**src/rtl/mem_lsu_pkg.sv**
```systemverilog
// Shared load/store unit definitions: widths, funct3 codes, FSM encoding.
package mem_lsu_pkg;

    localparam int unsigned LSU_MEM_ADDR_W = 32;
    localparam int unsigned LSU_REG_DATA_W = 32;
    localparam int unsigned LSU_REG_ADDR_W = 5;
    localparam int unsigned LSU_BE_W       = 4;

    localparam logic [2:0] F3_B  = 3'b000;
    localparam logic [2:0] F3_H  = 3'b001;
    localparam logic [2:0] F3_W  = 3'b010;
    localparam logic [2:0] F3_BU = 3'b100;
    localparam logic [2:0] F3_HU = 3'b101;

    typedef enum logic [1:0] {
        ST_IDLE = 2'd0,
        ST_REQ  = 2'd1,
        ST_WAIT = 2'd2
    } lsu_state_e;

    // Stores accept B/H/W only; loads additionally accept the unsigned forms.
    function automatic logic legal_f3(input logic is_store, input logic [2:0] f3);
        if (is_store) begin
            return f3 inside {F3_B, F3_H, F3_W};
        end
        return f3 inside {F3_B, F3_H, F3_W, F3_BU, F3_HU};
    endfunction

endpackage

```
**src/rtl/mem_lsu_align.sv**
```systemverilog
// Byte-lane steering: store byte enables / replication, load lane extraction
// and extension, and access legality (size alignment and funct3 code).
module mem_lsu_align
    import mem_lsu_pkg::*;
#(
    parameter int unsigned DATA_W = LSU_REG_DATA_W
) (
    input  logic                is_store,
    input  logic [2:0]          funct3,
    input  logic [1:0]          addr_lo,
    input  logic [DATA_W-1:0]   store_data,
    input  logic [DATA_W-1:0]   rdata,
    output logic [LSU_BE_W-1:0] be_c,
    output logic [DATA_W-1:0]   wdata_c,
    output logic [DATA_W-1:0]   load_data_c,
    output logic                err_c
);

    logic       misalign;
    logic [7:0]  lane_b;
    logic [15:0] lane_h;

    // Byte enables and replicated write data, keyed by access size.
    always_comb begin
        be_c     = '0;
        wdata_c  = store_data;
        misalign = 1'b0;
        case (funct3[1:0])
            2'b00: begin
                be_c    = LSU_BE_W'(4'b0001 << addr_lo);
                wdata_c = {(DATA_W/8){store_data[7:0]}};
            end
            2'b01: begin
                be_c     = addr_lo[1] ? 4'b1100 : 4'b0011;
                wdata_c  = {(DATA_W/16){store_data[15:0]}};
                misalign = addr_lo[0];
            end
            2'b10: begin
                be_c     = 4'b1111;
                misalign = |addr_lo;
            end
            default: be_c = '0;
        endcase
        err_c = misalign | ~legal_f3(is_store, funct3);
    end

    // Pick the addressed lane from the returned word and extend it.
    always_comb begin
        lane_b = rdata[7:0];
        case (addr_lo)
            2'd0: lane_b = rdata[7:0];
            2'd1: lane_b = rdata[15:8];
            2'd2: lane_b = rdata[23:16];
            2'd3: lane_b = rdata[31:24];
            default: lane_b = rdata[7:0];
        endcase
        lane_h = addr_lo[1] ? rdata[31:16] : rdata[15:0];
        case (funct3)
            F3_B:    load_data_c = {{(DATA_W-8){lane_b[7]}}, lane_b};
            F3_BU:   load_data_c = {{(DATA_W-8){1'b0}}, lane_b};
            F3_H:    load_data_c = {{(DATA_W-16){lane_h[15]}}, lane_h};
            F3_HU:   load_data_c = {{(DATA_W-16){1'b0}}, lane_h};
            default: load_data_c = rdata;
        endcase
    end

endmodule

```
**src/rtl/mem_lsu.sv**
```systemverilog
// MEM-stage load/store unit: data-bus handshake FSM, pipeline hold, MEM/WB registers.
module mem_lsu
    import mem_lsu_pkg::*;
#(
    parameter int unsigned MEM_ADDR_W = LSU_MEM_ADDR_W,
    parameter int unsigned REG_DATA_W = LSU_REG_DATA_W
) (
    input  logic                      clk,
    input  logic                      rst,
    input  logic                      mem_wmem_en_i,
    input  logic                      mem_rmem_en_i,
    input  logic [MEM_ADDR_W-1:0]     mem_mem_addr_i,
    input  logic [2:0]                mem_funct3_i,
    input  logic [REG_DATA_W-1:0]     mem_store_data_i,
    input  logic                      mem_wreg_en_i,
    input  logic [LSU_REG_ADDR_W-1:0] mem_wreg_addr_i,
    input  logic [REG_DATA_W-1:0]     mem_wreg_data_i,
    output logic                      dbus_req_o,
    output logic                      dbus_we_o,
    output logic [MEM_ADDR_W-1:0]     dbus_addr_o,
    output logic [REG_DATA_W-1:0]     dbus_wdata_o,
    output logic [LSU_BE_W-1:0]       dbus_be_o,
    input  logic                      dbus_gnt_i,
    input  logic                      dbus_rvalid_i,
    input  logic [REG_DATA_W-1:0]     dbus_rdata_i,
    output logic                      hold_o,
    output logic                      wb_wreg_en_o,
    output logic [LSU_REG_ADDR_W-1:0] wb_wreg_addr_o,
    output logic [REG_DATA_W-1:0]     wb_wreg_data_o,
    output logic                      err_o
);

    lsu_state_e            state;
    lsu_state_e            state_nxt;
    logic                  access;
    logic                  is_store;
    logic                  align_err;
    logic                  access_err;
    logic                  load_done;
    logic [REG_DATA_W-1:0] load_data;

    assign access       = mem_wmem_en_i | mem_rmem_en_i;
    assign is_store     = mem_wmem_en_i;
    assign dbus_we_o    = is_store;
    assign dbus_addr_o  = {mem_mem_addr_i[MEM_ADDR_W-1:2], 2'b00};
    assign load_done    = (state == ST_WAIT) && dbus_rvalid_i;

    mem_lsu_align #(
        .DATA_W (REG_DATA_W)
    ) u_align (
        .is_store    (is_store),
        .funct3      (mem_funct3_i),
        .addr_lo     (mem_mem_addr_i[1:0]),
        .store_data  (mem_store_data_i),
        .rdata       (dbus_rdata_i),
        .be_c        (dbus_be_o),
        .wdata_c     (dbus_wdata_o),
        .load_data_c (load_data),
        .err_c       (align_err)
    );

    // State register; reset abandons any in-flight access.
    always_ff @(posedge clk) begin
        if (rst) begin
            state <= ST_IDLE;
        end else begin
            state <= state_nxt;
        end
    end

    // Next state, bus request and hold; a granted store finishes in its grant cycle.
    always_comb begin
        state_nxt  = state;
        dbus_req_o = 1'b0;
        hold_o     = 1'b0;
        access_err = 1'b0;
        if (!rst) begin
            case (state)
                ST_IDLE: begin
                    if (access) begin
                        if (align_err) begin
                            access_err = 1'b1;
                        end else begin
                            dbus_req_o = 1'b1;
                            if (dbus_gnt_i) begin
                                state_nxt = is_store ? ST_IDLE : ST_WAIT;
                                hold_o    = ~is_store;
                            end else begin
                                state_nxt = ST_REQ;
                                hold_o    = 1'b1;
                            end
                        end
                    end
                end
                ST_REQ: begin
                    dbus_req_o = 1'b1;
                    if (dbus_gnt_i) begin
                        state_nxt = is_store ? ST_IDLE : ST_WAIT;
                        hold_o    = ~is_store;
                    end else begin
                        hold_o = 1'b1;
                    end
                end
                ST_WAIT: begin
                    if (dbus_rvalid_i) begin
                        state_nxt = ST_IDLE;
                    end else begin
                        hold_o = 1'b1;
                    end
                end
                default: state_nxt = ST_IDLE;
            endcase
        end
    end

    // MEM/WB registers: bubble while held or on error, load result or pass-through otherwise.
    always_ff @(posedge clk) begin
        if (rst) begin
            wb_wreg_en_o   <= 1'b0;
            wb_wreg_addr_o <= '0;
            wb_wreg_data_o <= '0;
            err_o          <= 1'b0;
        end else begin
            err_o <= access_err;
            if (hold_o || access_err) begin
                wb_wreg_en_o <= 1'b0;
            end else if (load_done) begin
                wb_wreg_en_o   <= mem_wreg_en_i;
                wb_wreg_addr_o <= mem_wreg_addr_i;
                wb_wreg_data_o <= load_data;
            end else begin
                wb_wreg_en_o   <= mem_wreg_en_i;
                wb_wreg_addr_o <= mem_wreg_addr_i;
                wb_wreg_data_o <= mem_wreg_data_i;
            end
        end
    end

endmodule

```
**config.mk**
```make
export PLATFORM = asap7
export DESIGN_NAME = mem_lsu
export DESIGN_NICKNAME = d
export VERILOG_FILES = /design/src/rtl/mem_lsu_pkg.sv /design/src/rtl/mem_lsu_align.sv /design/src/rtl/mem_lsu.sv
export SDC_FILE = /design/constraint.sdc
export NUM_CORES = 1
export LEC_CHECK = 0
export ABC_AREA = 1
export BUFFER_PORTS_ARGS = -buffer_cell BUFx2_ASAP7_75t_R
export CORE_MARGIN = 1
export CORE_UTILIZATION = 45
export CORNER = BC
export DETAILED_ROUTE_END_ITERATION = 12
export PLACE_DENSITY = 0.8
export SLEW_MARGIN = 0
export SYNTH_ARGS = -nofsm -noshare
export SYNTH_HDL_FRONTEND = slang
export SYNTH_SLANG_ARGS = --single-unit
```
**constraint.sdc**
```tcl
# times in ps, capacitances in fF
create_clock -name clk -period 540 [get_ports clk]
set_input_delay 27 -clock clk [delete_from_list [all_inputs] [get_ports clk]]
set_output_delay 27 -clock clk [all_outputs]
set_load 5 [all_outputs]
```
**asap7_excerpts/config.mk**
```make
# Some lines of asap7/config.mk
# A value set with ?= is a default, which the design's own settings replace.
export DONT_USE_CELLS          = *x1p*_ASAP7* *xp*_ASAP7*
export DONT_USE_CELLS          += SDF* ICG*
export IO_PLACER_H             ?= M4
export IO_PLACER_V             ?= M5
export MIN_ROUTING_LAYER       ?= M2
export MIN_CLK_ROUTING_LAYER   ?= M4
export MAX_ROUTING_LAYER       ?= M7
```
**asap7_excerpts/tech.lef**
```lef
# Some lines of asap7/lef/asap7_tech_1x_201209.lef
LAYER M2
  TYPE ROUTING ;
  DIRECTION HORIZONTAL ;
  WIDTH 0.018 ;
  PITCH 0.045 0.036 ;
END M2
LAYER M3
  TYPE ROUTING ;
  DIRECTION VERTICAL ;
  PITCH 0.036 ;
  WIDTH 0.018 ;
END M3
LAYER M4
  TYPE ROUTING ;
  DIRECTION HORIZONTAL ;
  PITCH 0.048 ;
  WIDTH 0.024 ;
END M4
LAYER M5
  TYPE ROUTING ;
  DIRECTION VERTICAL ;
  PITCH 0.048 ;
  WIDTH 0.024 ;
END M5
LAYER M6
  TYPE ROUTING ;
  DIRECTION HORIZONTAL ;
  PITCH 0.064 ;
  WIDTH 0.032 ;
END M6
LAYER M7
  TYPE ROUTING ;
  DIRECTION VERTICAL ;
  PITCH 0.064 ;
  WIDTH 0.032 ;
  TYPE ROUTING ;
  DIRECTION VERTICAL ;
END M7
# Some lines of asap7/lef/asap7sc7p5t_28_R_1x_220121a.lef
SITE asap7sc7p5t
  CLASS CORE ;
  SIZE 0.054 BY 0.270 ;
END asap7sc7p5t
```
**asap7_excerpts/setRC.tcl**
```tcl
# Some lines of asap7/setRC.tcl
# Resistance in kohm and capacitance in fF, per um of wire. Final timing uses extracted values instead.
set_layer_rc -layer M2 -resistance 4.62311E-02 -capacitance 1.84542E-01
set_layer_rc -layer M3 -resistance 3.63251E-02 -capacitance 1.53955E-01
set_layer_rc -layer M4 -resistance 2.03083E-02 -capacitance 1.89434E-01
set_layer_rc -layer M5 -resistance 1.93005E-02 -capacitance 1.71593E-01
set_layer_rc -layer M6 -resistance 1.18619E-02 -capacitance 1.76146E-01
set_layer_rc -layer M7 -resistance 1.25311E-02 -capacitance 1.47030E-01
set_wire_rc -signal -resistance 3.23151E-02 -capacitance 1.73323E-01
set_wire_rc -clock -resistance 5.13971E-02 -capacitance 1.44549E-01
```
**asap7_excerpts/cells.lib**
```liberty
/* Excerpt of the cell library that the flow read, with its values unchanged. Cells: for some kinds
   of gate, the type with the most total area after synthesis of run 1. Some cells of the worst
   setup path after synthesis of run 1 are included. Some of that path's arcs have their delay
   table, with only the index points near the path's slews and loads. Of an arc's conditions, only
   those that set its delay on the path are kept. All files have the units and conditions of the
   first. Other cells, attributes and tables are omitted. */
/* asap7/lib/NLDM/asap7sc7p5t_AO_RVT_FF_nldm_211120.lib.gz */
library (asap7sc7p5t_AO_RVT_FF_nldm_211120) {
  delay_model : table_lookup;
  capacitive_load_unit (1,ff);
  leakage_power_unit : "1pW";
  time_unit : "1ps";
  voltage_unit : "1V";
  nom_temperature : 0;
  nom_voltage : 0.77;
  operating_conditions (PVT_0P77V_0C) {
    process : 1;
    temperature : 0;
    voltage : 0.77;
  }
  cell (AOI21x1_ASAP7_75t_R) {
    area : 0.11664;
    leakage_power () {
      value : 80.7926;
    }
    pin (Y) {
      direction : output;
      function : "(!A1 * !B) + (!A2 * !B)";
    }
    pin (A1) {
      direction : input;
      capacitance : 1.23979;
    }
    pin (A2) {
      direction : input;
      capacitance : 1.08977;
    }
    pin (B) {
      direction : input;
      capacitance : 1.24162;
    }
  }
}
/* asap7/lib/NLDM/asap7sc7p5t_INVBUF_RVT_FF_nldm_220122.lib.gz */
library (asap7sc7p5t_INVBUF_RVT_FF_nldm_211120) {
  lu_table_template (delay_template_7x7_x1) {
    variable_1 : input_net_transition;
    variable_2 : total_output_net_capacitance;
  }
  cell (BUFx3_ASAP7_75t_R) {
    area : 0.08748;
    pin (Y) {
      direction : output;
      function : "A";
      timing () {
        related_pin : "A";
        timing_sense : positive_unate;
        timing_type : combinational;
        cell_fall (delay_template_7x7_x1) {
          index_1 ("10, 20");
          index_2 ("2.88, 5.76, 11.52");
          values ( \
            "15.4008, 18.1104, 22.91", \
            "18.4813, 21.196, 26.0084" \
          );
        }
      }
    }
    pin (A) {
      direction : input;
      capacitance : 0.693513;
    }
  }
  cell (INVx2_ASAP7_75t_R) {
    area : 0.05832;
    pin (Y) {
      direction : output;
      function : "!A";
      timing () {
        related_pin : "A";
        timing_sense : negative_unate;
        timing_type : combinational;
        cell_rise (delay_template_7x7_x1) {
          index_1 ("5, 10, 20");
          index_2 ("2.88, 5.76, 11.52");
          values ( \
            "6.83512, 10.7036, 18.2808", \
            "8.52927, 12.3304, 19.9639", \
            "11.2629, 15.8389, 23.4689" \
          );
        }
      }
    }
    pin (A) {
      direction : input;
      capacitance : 1.32045;
    }
  }
}
/* asap7/lib/NLDM/asap7sc7p5t_OA_RVT_FF_nldm_211120.lib.gz */
library (asap7sc7p5t_OA_RVT_FF_nldm_211120) {
  lu_table_template (delay_template_7x7_x1) {
    variable_1 : input_net_transition;
    variable_2 : total_output_net_capacitance;
  }
  cell (OAI21x1_ASAP7_75t_R) {
    area : 0.11664;
    pin (Y) {
      direction : output;
      function : "(!A1 * !A2) + (!B)";
      timing () {
        related_pin : "B";
        timing_sense : negative_unate;
        timing_type : combinational;
        when : "(!A1 * A2)";
        cell_fall (delay_template_7x7_x1) {
          index_1 ("10, 20, 40");
          index_2 ("2.88, 5.76, 11.52");
          values ( \
            "12.2977, 18.1639, 29.6751", \
            "15.2334, 21.1872, 32.652", \
            "19.3571, 26.8192, 38.8282" \
          );
        }
      }
    }
    pin (A1) {
      direction : input;
      capacitance : 1.23921;
    }
    pin (A2) {
      direction : input;
      capacitance : 1.07892;
    }
    pin (B) {
      direction : input;
      capacitance : 1.37889;
    }
  }
}
/* asap7/lib/NLDM/asap7sc7p5t_SIMPLE_RVT_FF_nldm_211120.lib.gz */
library (asap7sc7p5t_SIMPLE_RVT_FF_nldm_250407) {
  lu_table_template (delay_template_7x7) {
    variable_1 : input_net_transition;
    variable_2 : total_output_net_capacitance;
  }
  cell (AND3x1_ASAP7_75t_R) {
    area : 0.08748;
    pin (Y) {
      direction : output;
      function : "(A * B * C)";
      timing () {
        related_pin : "A";
        timing_sense : positive_unate;
        timing_type : combinational;
        cell_fall (delay_template_7x7) {
          index_1 ("10, 20");
          index_2 ("1.44, 2.88, 5.76");
          values ( \
            "13.7837, 17.2888, 24.019", \
            "16.2625, 19.8274, 26.5819" \
          );
        }
      }
    }
    pin (A) {
      direction : input;
      capacitance : 0.653322;
    }
    pin (B) {
      direction : input;
      capacitance : 0.612447;
    }
    pin (C) {
      direction : input;
      capacitance : 0.645417;
    }
  }
  cell (NOR2x1_ASAP7_75t_R) {
    area : 0.08748;
    cell_leakage_power : 45.8729;
    leakage_power () {
      value : 45.8729;
    }
    pin (Y) {
      direction : output;
      function : "(!A * !B)";
    }
    pin (A) {
      direction : input;
      capacitance : 1.08944;
    }
    pin (B) {
      direction : input;
      capacitance : 1.10419;
    }
  }
  cell (NOR2x2_ASAP7_75t_R) {
    area : 0.1458;
    pin (Y) {
      direction : output;
      function : "(!A * !B)";
      timing () {
        related_pin : "A";
        timing_sense : negative_unate;
        timing_type : combinational;
        cell_rise (delay_template_7x7) {
          index_1 ("10, 20");
          index_2 ("1.44, 2.88, 5.76");
          values ( \
            "8.0315, 10.0268, 13.8147", \
            "9.58337, 11.9701, 16.1739" \
          );
        }
      }
    }
    pin (A) {
      direction : input;
      capacitance : 2.10831;
    }
    pin (B) {
      direction : input;
      capacitance : 2.22658;
    }
  }
}
/* asap7/lib/NLDM/asap7sc7p5t_SEQ_RVT_FF_nldm_220123.lib */
library (asap7sc7p5t_SEQ_RVT_FF_nldm_220123) {
  lu_table_template (delay_template_7x7) {
    variable_1 : input_net_transition;
    variable_2 : total_output_net_capacitance;
  }
  cell (DFFHQNx1_ASAP7_75t_R) {
    area : 0.2916;
    leakage_power () {
      value : 150.698;
    }
    pin (QN) {
      direction : output;
      function : "IQN";
      timing () {
        related_pin : "CLK";
        timing_sense : non_unate;
        timing_type : rising_edge;
        cell_fall (delay_template_7x7) {
          index_1 ("5, 10");
          index_2 ("0.72, 1.44");
          values ( \
            "32.221, 35.789", \
            "33.746, 37.3171" \
          );
        }
      }
    }
    pin (CLK) {
      direction : input;
      capacitance : 0.52201;
    }
    pin (D) {
      direction : input;
      capacitance : 0.62135;
    }
    ff (IQN,IQNN) {
      clocked_on : "CLK";
      next_state : "!D";
    }
  }
}
```
---- Yosys cells after proc, flatten, opt, wreduce, memory -nomap -nowiden ----
Cells that the tools add are included.
word-level totals
  register bits ........................... 41
  input bits .............................. 143
  output and inout bits ................... 110
  logic and storage cells ................. 68
cells by class
  reduce and logical (&&, ||, !) cells .... 11
  shift operators ......................... 1
  eq/ne operators ......................... 15
  bitwise logic cells ..................... 4
  muxes and demuxes ....................... 32
operators with widths
  operator                                                            count
  32-bit case mux with 4 select lines                                 1
  32-bit case mux with 2 select lines                                 1
  32-bit 2-to-1 mux                                                   1
  8-bit case mux with 4 select lines                                  1
  16-bit 2-to-1 mux                                                   1
  1-bit 2-to-1 mux                                                    15
  2-bit 2-to-1 mux                                                    6
  4-bit case mux with 3 select lines                                  1
  2-bit == test (second input constant)                               4
  2-bit inequality test (second input constant)                       4
  2-bit by 1-bit == test with 1-bit output (second input constant)    3
  3-bit == test (second input constant)                               2
  2-bit logical NOT                                                   3
  2-bit case mux with 3 select lines                                  1
  5-bit nonzero test                                                  1
  4-bit 2-to-1 mux                                                    1
  1-bit case mux with 2 select lines                                  2
  4-bit AND reduction                                                 1
  2-bit OR reduction                                                  2
  1-bit by 2-bit left shift with 4-bit output (first input constant)  1
  3-bit by 1-bit == test with 1-bit output (second input constant)    1
  3-bit by 2-bit == test with 1-bit output (second input constant)    1
  3-bit logical NOT                                                   1
  1-bit case mux with 3 select lines                                  1
  other kinds (5)                                                     7

---- Longest topological paths before layout ----
Gate-level depths: netlist of run 1.
  depth in word-level cells ............... 12
  mapped depth ............................ 11
  mapped depth without buffers ............ 8

---- Cells and area by module ----
A second synthesis of run 1 with hierarchy kept.
unflattened totals
  cells, all modules ...................... 564
  area total of the unflattened synthesis .. 62.519 sq um
by module, submodules not included
  module         area an instance (sq um)  sequential area each (sq um)  times used  cells an instance
  mem_lsu        43.448                    11.956                        1           371
  mem_lsu_align  19.071                    0.000                         1           193

---- Worst setup path before layout of run 1 ----
OpenSTA, ideal clock, no wires.
  kind .................................... register to register
  start ................................... register state[0]
  end ..................................... register wb_wreg_data_o[6]
  library setup time ...................... 15.4 ps
  setup slack ............................. 330.5 ps
  required time ........................... 524.6 ps
  period minus slack after synthesis ...... 209.5 ps
  path buffers ............................ 3
  arrival time ............................ 194.1 ps
  cell stages (with the launch flop) ...... 12
  path through ............................ DFFHQNx1 BUFx3 INVx2 NOR2x2 AND3x1 INVx1 OAI21x1 NOR2x2 BUFx12f BUFx12f NOR2x2 NOR2x2
on the way
  word-level cells in the longest chain between the ends .. 4
  elaborated cells between the ends (all ways) .. 10
  classes of those cells .................. eq/ne: 2; mux: 5; reduce/logical: 3
RTL lines
  what                                    line            RTL
  start, declared                         mem_lsu.sv:33   lsu_state_e state;
  start signal, assigned                  mem_lsu.sv:67   state <= state_nxt;
  2-bit == test (tied with other cells)   mem_lsu.sv:78   case (state)
  1-bit case mux with 3 select lines (*)  mem_lsu.sv:78
  1-bit 2-to-1 mux (*)                    mem_lsu.sv:77   if (!rst) begin
  named net hold_o                        mem_lsu.sv:26   output logic hold_o,
  1-bit logical OR (*)                    mem_lsu.sv:125  if (hold_o || access_err) begin
  end signal, assigned                    mem_lsu.sv:130  wb_wreg_data_o <= load_data;
  end signal, assigned                    mem_lsu.sv:134  wb_wreg_data_o <= mem_wreg_data_i;
  end, declared                           mem_lsu.sv:29   output logic [REG_DATA_W-1:0] wb_wreg_data_o,
The timed path passes the listed nets; every way through them passes the cells marked *.
A chain may end at the register's enable or synchronous reset.

---- Final worst setup path of run 1 ----
  start ................................... register state[0]
  end ..................................... register wb_wreg_data_o[20]
on the way
  word-level cells in the longest chain between the ends .. 4
  elaborated cells between the ends (all ways) .. 10
  classes of those cells .................. eq/ne: 2; mux: 5; reduce/logical: 3
RTL lines
  what                                                                    line
  2-bit == test (tied with other cells)                                   mem_lsu.sv:46, mem_lsu.sv:78
  1-bit case mux with 3 select lines or 1-bit 2-to-1 mux (tied branches)  mem_lsu.sv:78
  1-bit 2-to-1 mux                                                        mem_lsu.sv:77
  1-bit logical OR                                                        mem_lsu.sv:125
Several ways; a longest one is shown, not always the timed one.

---- Cells and area after synthesis of run 1, for the excerpt's cell types ----
cells by type
  cell                           count  area (sq um)
  DFFHQNx1                       41     11.956
  AOI21x1                        61     7.115
  NOR2x1                         74     6.474
  OAI21x1                        38     4.432
  NOR2x2                         22     3.208
  AND3x1                         11     0.962
  BUFx3                          9      0.787
  INVx2                          4      0.233
  types not in the excerpt (20)  280    22.570
  total                          540    57.737

---- Slew, load and delay along the worst setup path after synthesis of run 1 ----
OpenSTA, ideal clock, no wires.
launch
  kind .................................... register to register
  clock arrival at the launching flip-flop .. 0.0 ps
arcs
  cell      timing arc  edges       input slew (ps)  output load (fF)  cell delay (ps)
  DFFHQNx1  CLK->QN     rise->fall  0.0              0.69              30.6
  BUFx3     A->Y        fall->fall  12.7             6.85              19.9
  INVx2     A->Y        fall->rise  14.6             3.47              10.6
  NOR2x2    B->Y        rise->fall  13.7             2.88              10.0
  AND3x1    A->Y        fall->fall  15.4             1.92              16.3
  INVx1     A->Y        fall->rise  11.8             2.76              12.9
  OAI21x1   B->Y        rise->fall  18.9             7.22              23.8
  NOR2x2    B->Y        fall->rise  37.3             3.30              15.6
  BUFx12f   A->Y        rise->rise  20.4             14.04             18.4
  BUFx12f   A->Y        rise->rise  12.2             22.27             18.7
  NOR2x2    B->Y        rise->fall  16.7             2.11              9.5
  NOR2x2    A->Y        fall->rise  17.1             0.62              7.8
end of the path
  arrival time ............................ 194.1 ps
  required time ........................... 524.6 ps
  setup slack ............................. 330.5 ps

==> out/results.md, run 1 <==
| Group | Quantity | This run |
| --- | --- | --- |
| drt | Remaining number of nets flagged by the antenna check after routing | 0 |
| global route | Total global routing track utilization | 10.1% |
| drt | Highest routing layer actually used | M6 |
| timing | Post-layout minimum cycle time | 302 ps |
| die | Number of cell rows | 41 |
| drt | Wire length per cell | 1.94 um |
| finish | Antenna Diode Count | 0 |
| finish | Commonest non-fill, non-tap cell in the layout | BUFx2_ASAP7_75t_R |
| synth | Count of synthesis-stage warnings from yosys | 1 |
| drt | Routed via count divided by cell count | 6.54 |
| run status | Run status | completed |
| clocking | Sink Count | 41 |
| setup path | Nature of the critical path endpoint | register |
| drt | DR vias | 4932 |
| timing | Setup repair after global routing missed its margin | false |
| synth | Post-synthesis sequential area ratio | 20.7% |
| global route | Final global-route overflow total | 0 |
| synth | Cell area after synthesis | 57.7 um2 |
| synth | Mean area per synthesized cell | 0.107 um2 |
| clocking | Deepest clock path buffer count | 2 |
| setup path | Critical path required time | 570 ps |
| global route | Maximum number of pins on one net before global-route repair | 48 |
| placed design | Placer congestion estimate | 0.585 |
| pwr | VDD IR max | 2.82 mV |
| timing | Final hold vios | 0 |
| drt | Routed wl M4 | 237 um |
| finish | Post-synthesis to final-layout area growth | 19.6% |
| setup path | Critical Path Fanout Max | 46 |
| global route | Via count of the first global-routing pass | 4978 |
| clocking | Later-pin clock latency in the skew report | 42 ps |
| finish | Commonest non-fill, non-tap cells in the layout | BUFx2_ASAP7_75t_R, INVx1_ASAP7_75t_R, NOR2x1_ASAP7_75t_R |
| drt | M2 WL | 495 um |
| finish | Final core area utilization | 55.3% |
| clocking | Number of resized instances in the post-cts repair step | 0 |
| timing | Slew at the pin closest to its max-slew limit | 206 ps |
| placed design | Number of port buffers | 190 |
| clocking | Maximum level of the CTS H-tree | 2 |
| die | I/O pin cnt | 253 |
| placed design | Post-placement setup slack | 204 ps |
| clocking | Cell at the root of the clock tree | BUFx4_ASAP7_75t_R |
| setup path | CP Launch Type | register |
| timing | Total Negative Setup Slacks | 0 ps |
| drt | DRC violation count after routing | 0 |
| die | Width of the die | 13.3 um |
| drt | M3 Routed Length | 642 um |
| global route | Wire length of the first global-routing pass | 2320 um |
| pwr | Power, Total | 0.413 mW |
| setup path | Type of the worst setup path | register to register |
| drt | Final wirelength | 1470 um |
| clocking | Quantity of hold-fixing buffers added after cts | 6 |
| die | Die area | 178 um2 |
| timing | Final count of pins violating max slew | 0 |
| placed design | Half-perimeter wire length of the detailed placement result | 1200 um |
| clocking | Number of buffers inserted during clock tree synthesis | 5 |
| synth | Cell count after synthesis | 540 |
| die | Core box area | 125 um2 |
| clocking | Number of buffers inserted to repair setup after CTS | 0 |
| die | Initial core utilization | 46.2% |
| timing | Worst max-slew margin expressed relative to the limit | 35.6% |
| clocking | TritonCTS clock tree | built |
| synth | Post-synthesis sequential element count | 41 |
| setup path | Data arrival time of the worst path | 332 ps |
| timing | Period Utilization, post-route | 55.9% |
| timing | Setup clock skew after layout | 2.20 ps |
| worst hold path | Worst min-delay path class | input port to register |
| synth | Count of distinct cell types in the synthesized netlist | 28 |
| timing | Setup slack of the critical path after layout | 238 ps |
| flow run | # Max-Cap Violations | 0 |
| timing | Endpoints failing setup | 0 |
| die | Floorplan die height | 13.3 um |
| timing | Highest attainable clock frequency | 3310 MHz |
| pwr | Power Density | 5980 nW/um2 |
| finish | Fin nets | 815 |
| finish | Share of final-layout standard cells stronger than drive strength 1 | 39.1% |
| pwr | Static leakage power | 38.6 nW |
| drt | Initial detailed-routing violation count | 96 |
| drt | Detailed Routing Iterations Pass 1 | 3 |
| clocking | CTS clock-pin slew for the worst setup and hold paths | 18 ps |
-- power by group --
group / switching, mW / leakage (nW) / total, mW / internal, mW
sequential: 0.00417 / 6.56 / 0.136 / 0.132
combinational: 0.132 / 31.5 / 0.210 / 0.0787
clock: 0.0371 / 0.511 / 0.0662 / 0.0291
total: 0.173 / 38.6 / 0.413 / 0.240
-- synth_stat cells, drive strengths merged --
| cell | number | area share, % |
|---|---|---|
| AND2 | 18 | 2.7 |
| AND3 | 11 | 1.7 |
| AO21 | 35 | 5.3 |
| AO221 | 8 | 2.0 |
| AOI21 | 61 | 12 |
| AOI211 | 1 | 0.30 |
| AOI22 | 6 | 1.5 |
| AOI221 | 1 | 0.35 |
| BUF | 72 | 11 |
| DFFHQN | 41 | 21 |
| INV | 83 | 6.4 |
| NAND2 | 48 | 7.5 |
| NAND3 | 1 | 0.28 |
| NOR2 | 96 | 17 |
| OA21 | 12 | 2.1 |
| OAI21 | 38 | 7.7 |
| OAI22 | 6 | 1.5 |
| OR3 | 1 | 0.18 |
| TIELO | 1 | 0.076 |
-- cell type report --
type	count	area, um2
clock buffer	7	0.700
fill	685	55.9
inverter	83	3.72
multi-input combinational	343	35.9
sequential	41	12.0
tap	82	2.39
tie	2	0.0875
timing repair buffer	196	14.3
-- cells by family after synthesis --
logic type	share of synthesized area (%)
AND/OR/NAND/NOR	29.1
AO/OA/AOI/OAI	33.1
buffers and inverters	17.0
flip-flops	20.7
other	0.0758
-- worst paths after layout --
path,endpoint,slack (ps),cells after the start,start
max,wb_wreg_data_o[20],238,8,state[0]
min,wb_wreg_data_o[15],6,2,rst
max reg2reg,wb_wreg_data_o[20],238,8,state[0]
min reg2reg,wb_wreg_data_o[29],48,3,wb_wreg_data_o[29]
-- registers in the layout, summed over array words and instances (netlist names) --
signal,count
err_o,1
state,2
wb_wreg_addr_o,5
wb_wreg_data_o,32
wb_wreg_en_o,1
-- worst max-delay path, cell delays in order, from the launching register on --
cell and delay, ps:
DFFHQNx1_ASAP7_75t_R 59, INVx2_ASAP7_75t_R 18, NOR2x2_ASAP7_75t_R 12, NAND2x2_ASAP7_75t_R 36, INVx2_ASAP7_75t_R 71, OA21x2_ASAP7_75t_R 37, AOI21x1_ASAP7_75t_R 10, NAND2x1_ASAP7_75t_R 9
AOI21x1_ASAP7_75t_R 12
-- through the flow --
step	hold WS (ps)	cells	instance area [um2]
2_1_floorplan	27.5	541	57.8
3_3_place_gp	40.4	741	67.9
3_5_place_dp	40.3	741	67.9
4_1_cts	6.08	754	69.1
5_1_grt	4.18	754	69.1
6_report	5.94	754	69.1
-- routing by layer --
layer  GRT usage, %  vias up
M7                0        -
M6            0.245        0
M5             3.78       12
M4             6.38      117
M3             19.1      396
M2             20.4     2471
M1                -     1936
Power figures use the tool's default switching activity.
==> run 2, diff against run 1 <==
--- a/config.mk
+++ b/config.mk
@@ -8,7 +8,7 @@
 export ABC_AREA = 1
 export BUFFER_PORTS_ARGS = -buffer_cell BUFx2_ASAP7_75t_R
 export CORE_MARGIN = 1
-export CORE_UTILIZATION = 45
+export CORE_UTILIZATION = 43
 export CORNER = BC
 export DETAILED_ROUTE_END_ITERATION = 12
 export PLACE_DENSITY = 0.8
==> constraint.sdc (replaced) <==
# times in ps, capacitances in fF
create_clock -name clk -period 270 [get_ports clk]
set_input_delay 13.5 -clock clk [delete_from_list [all_inputs] [get_ports clk]]
set_output_delay 13.5 -clock clk [all_outputs]
set_load 5 [all_outputs]
==> run 2 against run 1 <==
- the run now ends with hold timing unresolved
- global-route usage up 0.19 points
- routed wire length up 7.0%
- total power up 100%
- sequential cell count unchanged
- first-iteration DRC count up 17%
- fmax up 28%
- clock skew up 0.17 ps
- largest cell class unchanged
==> out/results.md, run 2 (same netlist as run 1, synthesis figures left out) <==
| Group | Quantity | This run |
| --- | --- | --- |
| clocking | Number of buffers inserted during clock tree synthesis | 5 |
| finish | Final core area utilization | 55.2% |
| finish | Post-synthesis to final-layout area growth | 25.2% |
| global route | Via count of the first global-routing pass | 5090 |
| drt | Routed wl M4 | 266 um |
| pwr | VDD IR max | 3.04 mV |
| global route | Maximum number of pins on one net before global-route repair | 30 |
| setup path | Critical Path Fanout Max | 14 |
| timing | Setup repair after global routing missed its margin | false |
| drt | Final wirelength | 1570 um |
| setup path | Crit path max-delay family | simple AND/OR/NAND/NOR gates |
| timing | Endpoints failing setup | 0 |
| drt | M3 Routed Length | 691 um |
| drt | Initial detailed-routing violation count | 112 |
| global route | Wire length of the first global-routing pass | 2400 um |
| clocking | TritonCTS clock tree | built |
| drt | DRC violation count after routing | 0 |
| setup path | CP Launch Type | register |
| finish | Max reg flops | 32 |
| clocking | CTS clock-pin slew for the worst setup and hold paths | 19 ps |
| placed design | Number of port buffers | 190 |
| timing | Tightest hold margin | -0.359 ps |
| die | Number of cell rows | 42 |
| die | Width of the die | 13.6 um |
| setup path | Max incr delay on CP | 58 ps |
| die | Floorplan die height | 13.6 um |
| drt | Wire length per cell | 1.98 um |
| setup path | Combined buffer and inverter count along the critical path | 3 |
| pwr | Power Density | 11500 nW/um2 |
| drt | Routed via count divided by cell count | 6.52 |
| finish | Antenna Diode Count | 0 |
| finish | Largest registers | wb_wreg_data_o (32), wb_wreg_addr_o (5), state (2) |
| timing | Setup clock skew after layout | 2.38 ps |
| finish | Fin nets | 852 |
| global route | Final global-route overflow total | 0 |
| finish | Filler Cells Inserted | 686 |
| setup path | Type of the worst setup path | register to register |
| drt | Detailed Routing Iterations Pass 1 | 4 |
| drt | M2 WL | 507 um |
| die | Die area | 185 um2 |
| clocking | Maximum level of the CTS H-tree | 2 |
| setup path | Data arrival time of the worst path | 270 ps |
| placed design | Placer congestion estimate | 0.609 |
| drt | Highest routing layer actually used | M6 |
| timing | Final hold vios | 2 |
| clocking | Later-pin clock latency in the skew report | 42 ps |
| finish | Commonest non-fill, non-tap cell in the layout | BUFx2_ASAP7_75t_R |
| clocking | Deepest clock path buffer count | 2 |
| timing | Period Utilization, post-route | 87.0% |
| die | Core box area | 131 um2 |
| run status | Run status | finished, violations left |
| run status | Failing checks | hold timing |
| timing | Total Negative Setup Slacks | 0 ps |
| timing | Highest attainable clock frequency | 4260 MHz |
| flow run | # Max-Cap Violations | 0 |
| finish | Commonest non-fill, non-tap cells in the layout | BUFx2_ASAP7_75t_R, INVx1_ASAP7_75t_R, NOR2x1_ASAP7_75t_R |
| setup path | List of cells traversed by the critical path | INVx2 > NOR2x2 > AND3x1 > INVx1 > OAI21x1 > NOR2x2 > BUFx6f > NOR2x1 > NOR2x1 |
| setup path | Critical path's slowest cell | DFFHQNx1_ASAP7_75t_R |
| timing | Worst max-slew margin expressed relative to the limit | 64.9% |
| drt | Remaining number of nets flagged by the antenna check after routing | 0 |
| setup path | Nature of the critical path endpoint | register |
| clocking | Sink Count | 41 |
| worst hold path | Worst min-delay path class | input port to register |
| clocking | Cell at the root of the clock tree | BUFx4_ASAP7_75t_R |
| finish | Share of final-layout standard cells stronger than drive strength 1 | 42.3% |
| setup path | Critical path required time | 305 ps |
| finish | Largest Register | wb_wreg_data_o |
| global route | Total global routing track utilization | 10.3% |
| pwr | Static leakage power | 41.1 nW |
| timing | Post-layout minimum cycle time | 235 ps |
| placed design | Half-perimeter wire length of the detailed placement result | 1320 um |
| die | I/O pin cnt | 253 |
| timing | Slew at the pin closest to its max-slew limit | 112 ps |
| die | Initial core utilization | 44.1% |
| timing | Final count of pins violating max slew | 0 |
| drt | DR vias | 5170 |
run 2: cell count changes in the layout (fill, tap and decap cells not counted), sizes merged:
| cell | change |
|---|---|
| BUF | +37 |
run 2: layout make-up:
type / instances / area [um2] / share of cell area, %
clock buffers: 7 / 0.700 / 0.968
inverters: 83 / 3.72 / 5.14
multi-input cells: 343 / 35.9 / 49.7
flip-flops and latches: 41 / 12.0 / 16.5
well taps: 84 / 2.45 / 3.39
tie cells: 2 / 0.0875 / 0.121
repair buffers: 233 / 17.5 / 24.2
run 2: repair_timing:
item / 4_1_cts / 5_1_grt
resized for setup: 0 / 0
hold buffers: 29 / 1
endpoints found under the hold margin: 27 / 1
setup buffers: 0 / 0
run 2: routing by layer:
layer | vias up | GRT usage, %
M1 | 2010 | -
M2 | 2560 | 20.8
M3 | 449 | 19.4
M4 | 137 | 6.31
M5 | 14 | 4.07
M6 | 0 | 0.175
M7 | - | 0
run 2: tightest hold or removal path, cell delays in order:
cell and delay, ps:
BUFx2_ASAP7_75t_R 11, NOR2x1_ASAP7_75t_R 8, AOI21x1_ASAP7_75t_R 7, OAI21x1_ASAP7_75t_R 10, NOR2x2_ASAP7_75t_R 7
run 2: where the power goes:
part           internal (mW)  switching, mW  total (mW)  leakage [nW]
Sequential             0.264        0.00831       0.272          6.56
Combinational          0.161          0.270       0.431          34.1
Clock                 0.0582         0.0741       0.132         0.511
Total                  0.483          0.352       0.835          41.1
run 2: stage by stage:
step	worst slack (ps)	power [mW]	instance area, um2	hold WS (ps)	cells
3_3_place_gp	40.6	0.697	69.4	26.9	756
3_5_place_dp	34.7	0.701	69.4	26.8	756
4_1_cts	35.8	0.837	72.2	0.00863	792
2_1_floorplan	60.5	0.624	57.8	14.0	541
5_1_grt	26.4	0.859	72.3	0.0885	793
6_report	35.2	0.835	72.3	-0.359	793
run 2: final timing paths:
path                                         start                 end  slack [ps]  cells past startpoint
worst min register to register  wb_wreg_data_o[21]  wb_wreg_data_o[21]          48                      3
worst max register to register            state[0]  wb_wreg_data_o[30]          35                      9
worst min-delay path            mem_wreg_data_i[9]   wb_wreg_data_o[9]        -0.4                      5
worst max-delay path                      state[0]  wb_wreg_data_o[30]          35                      9
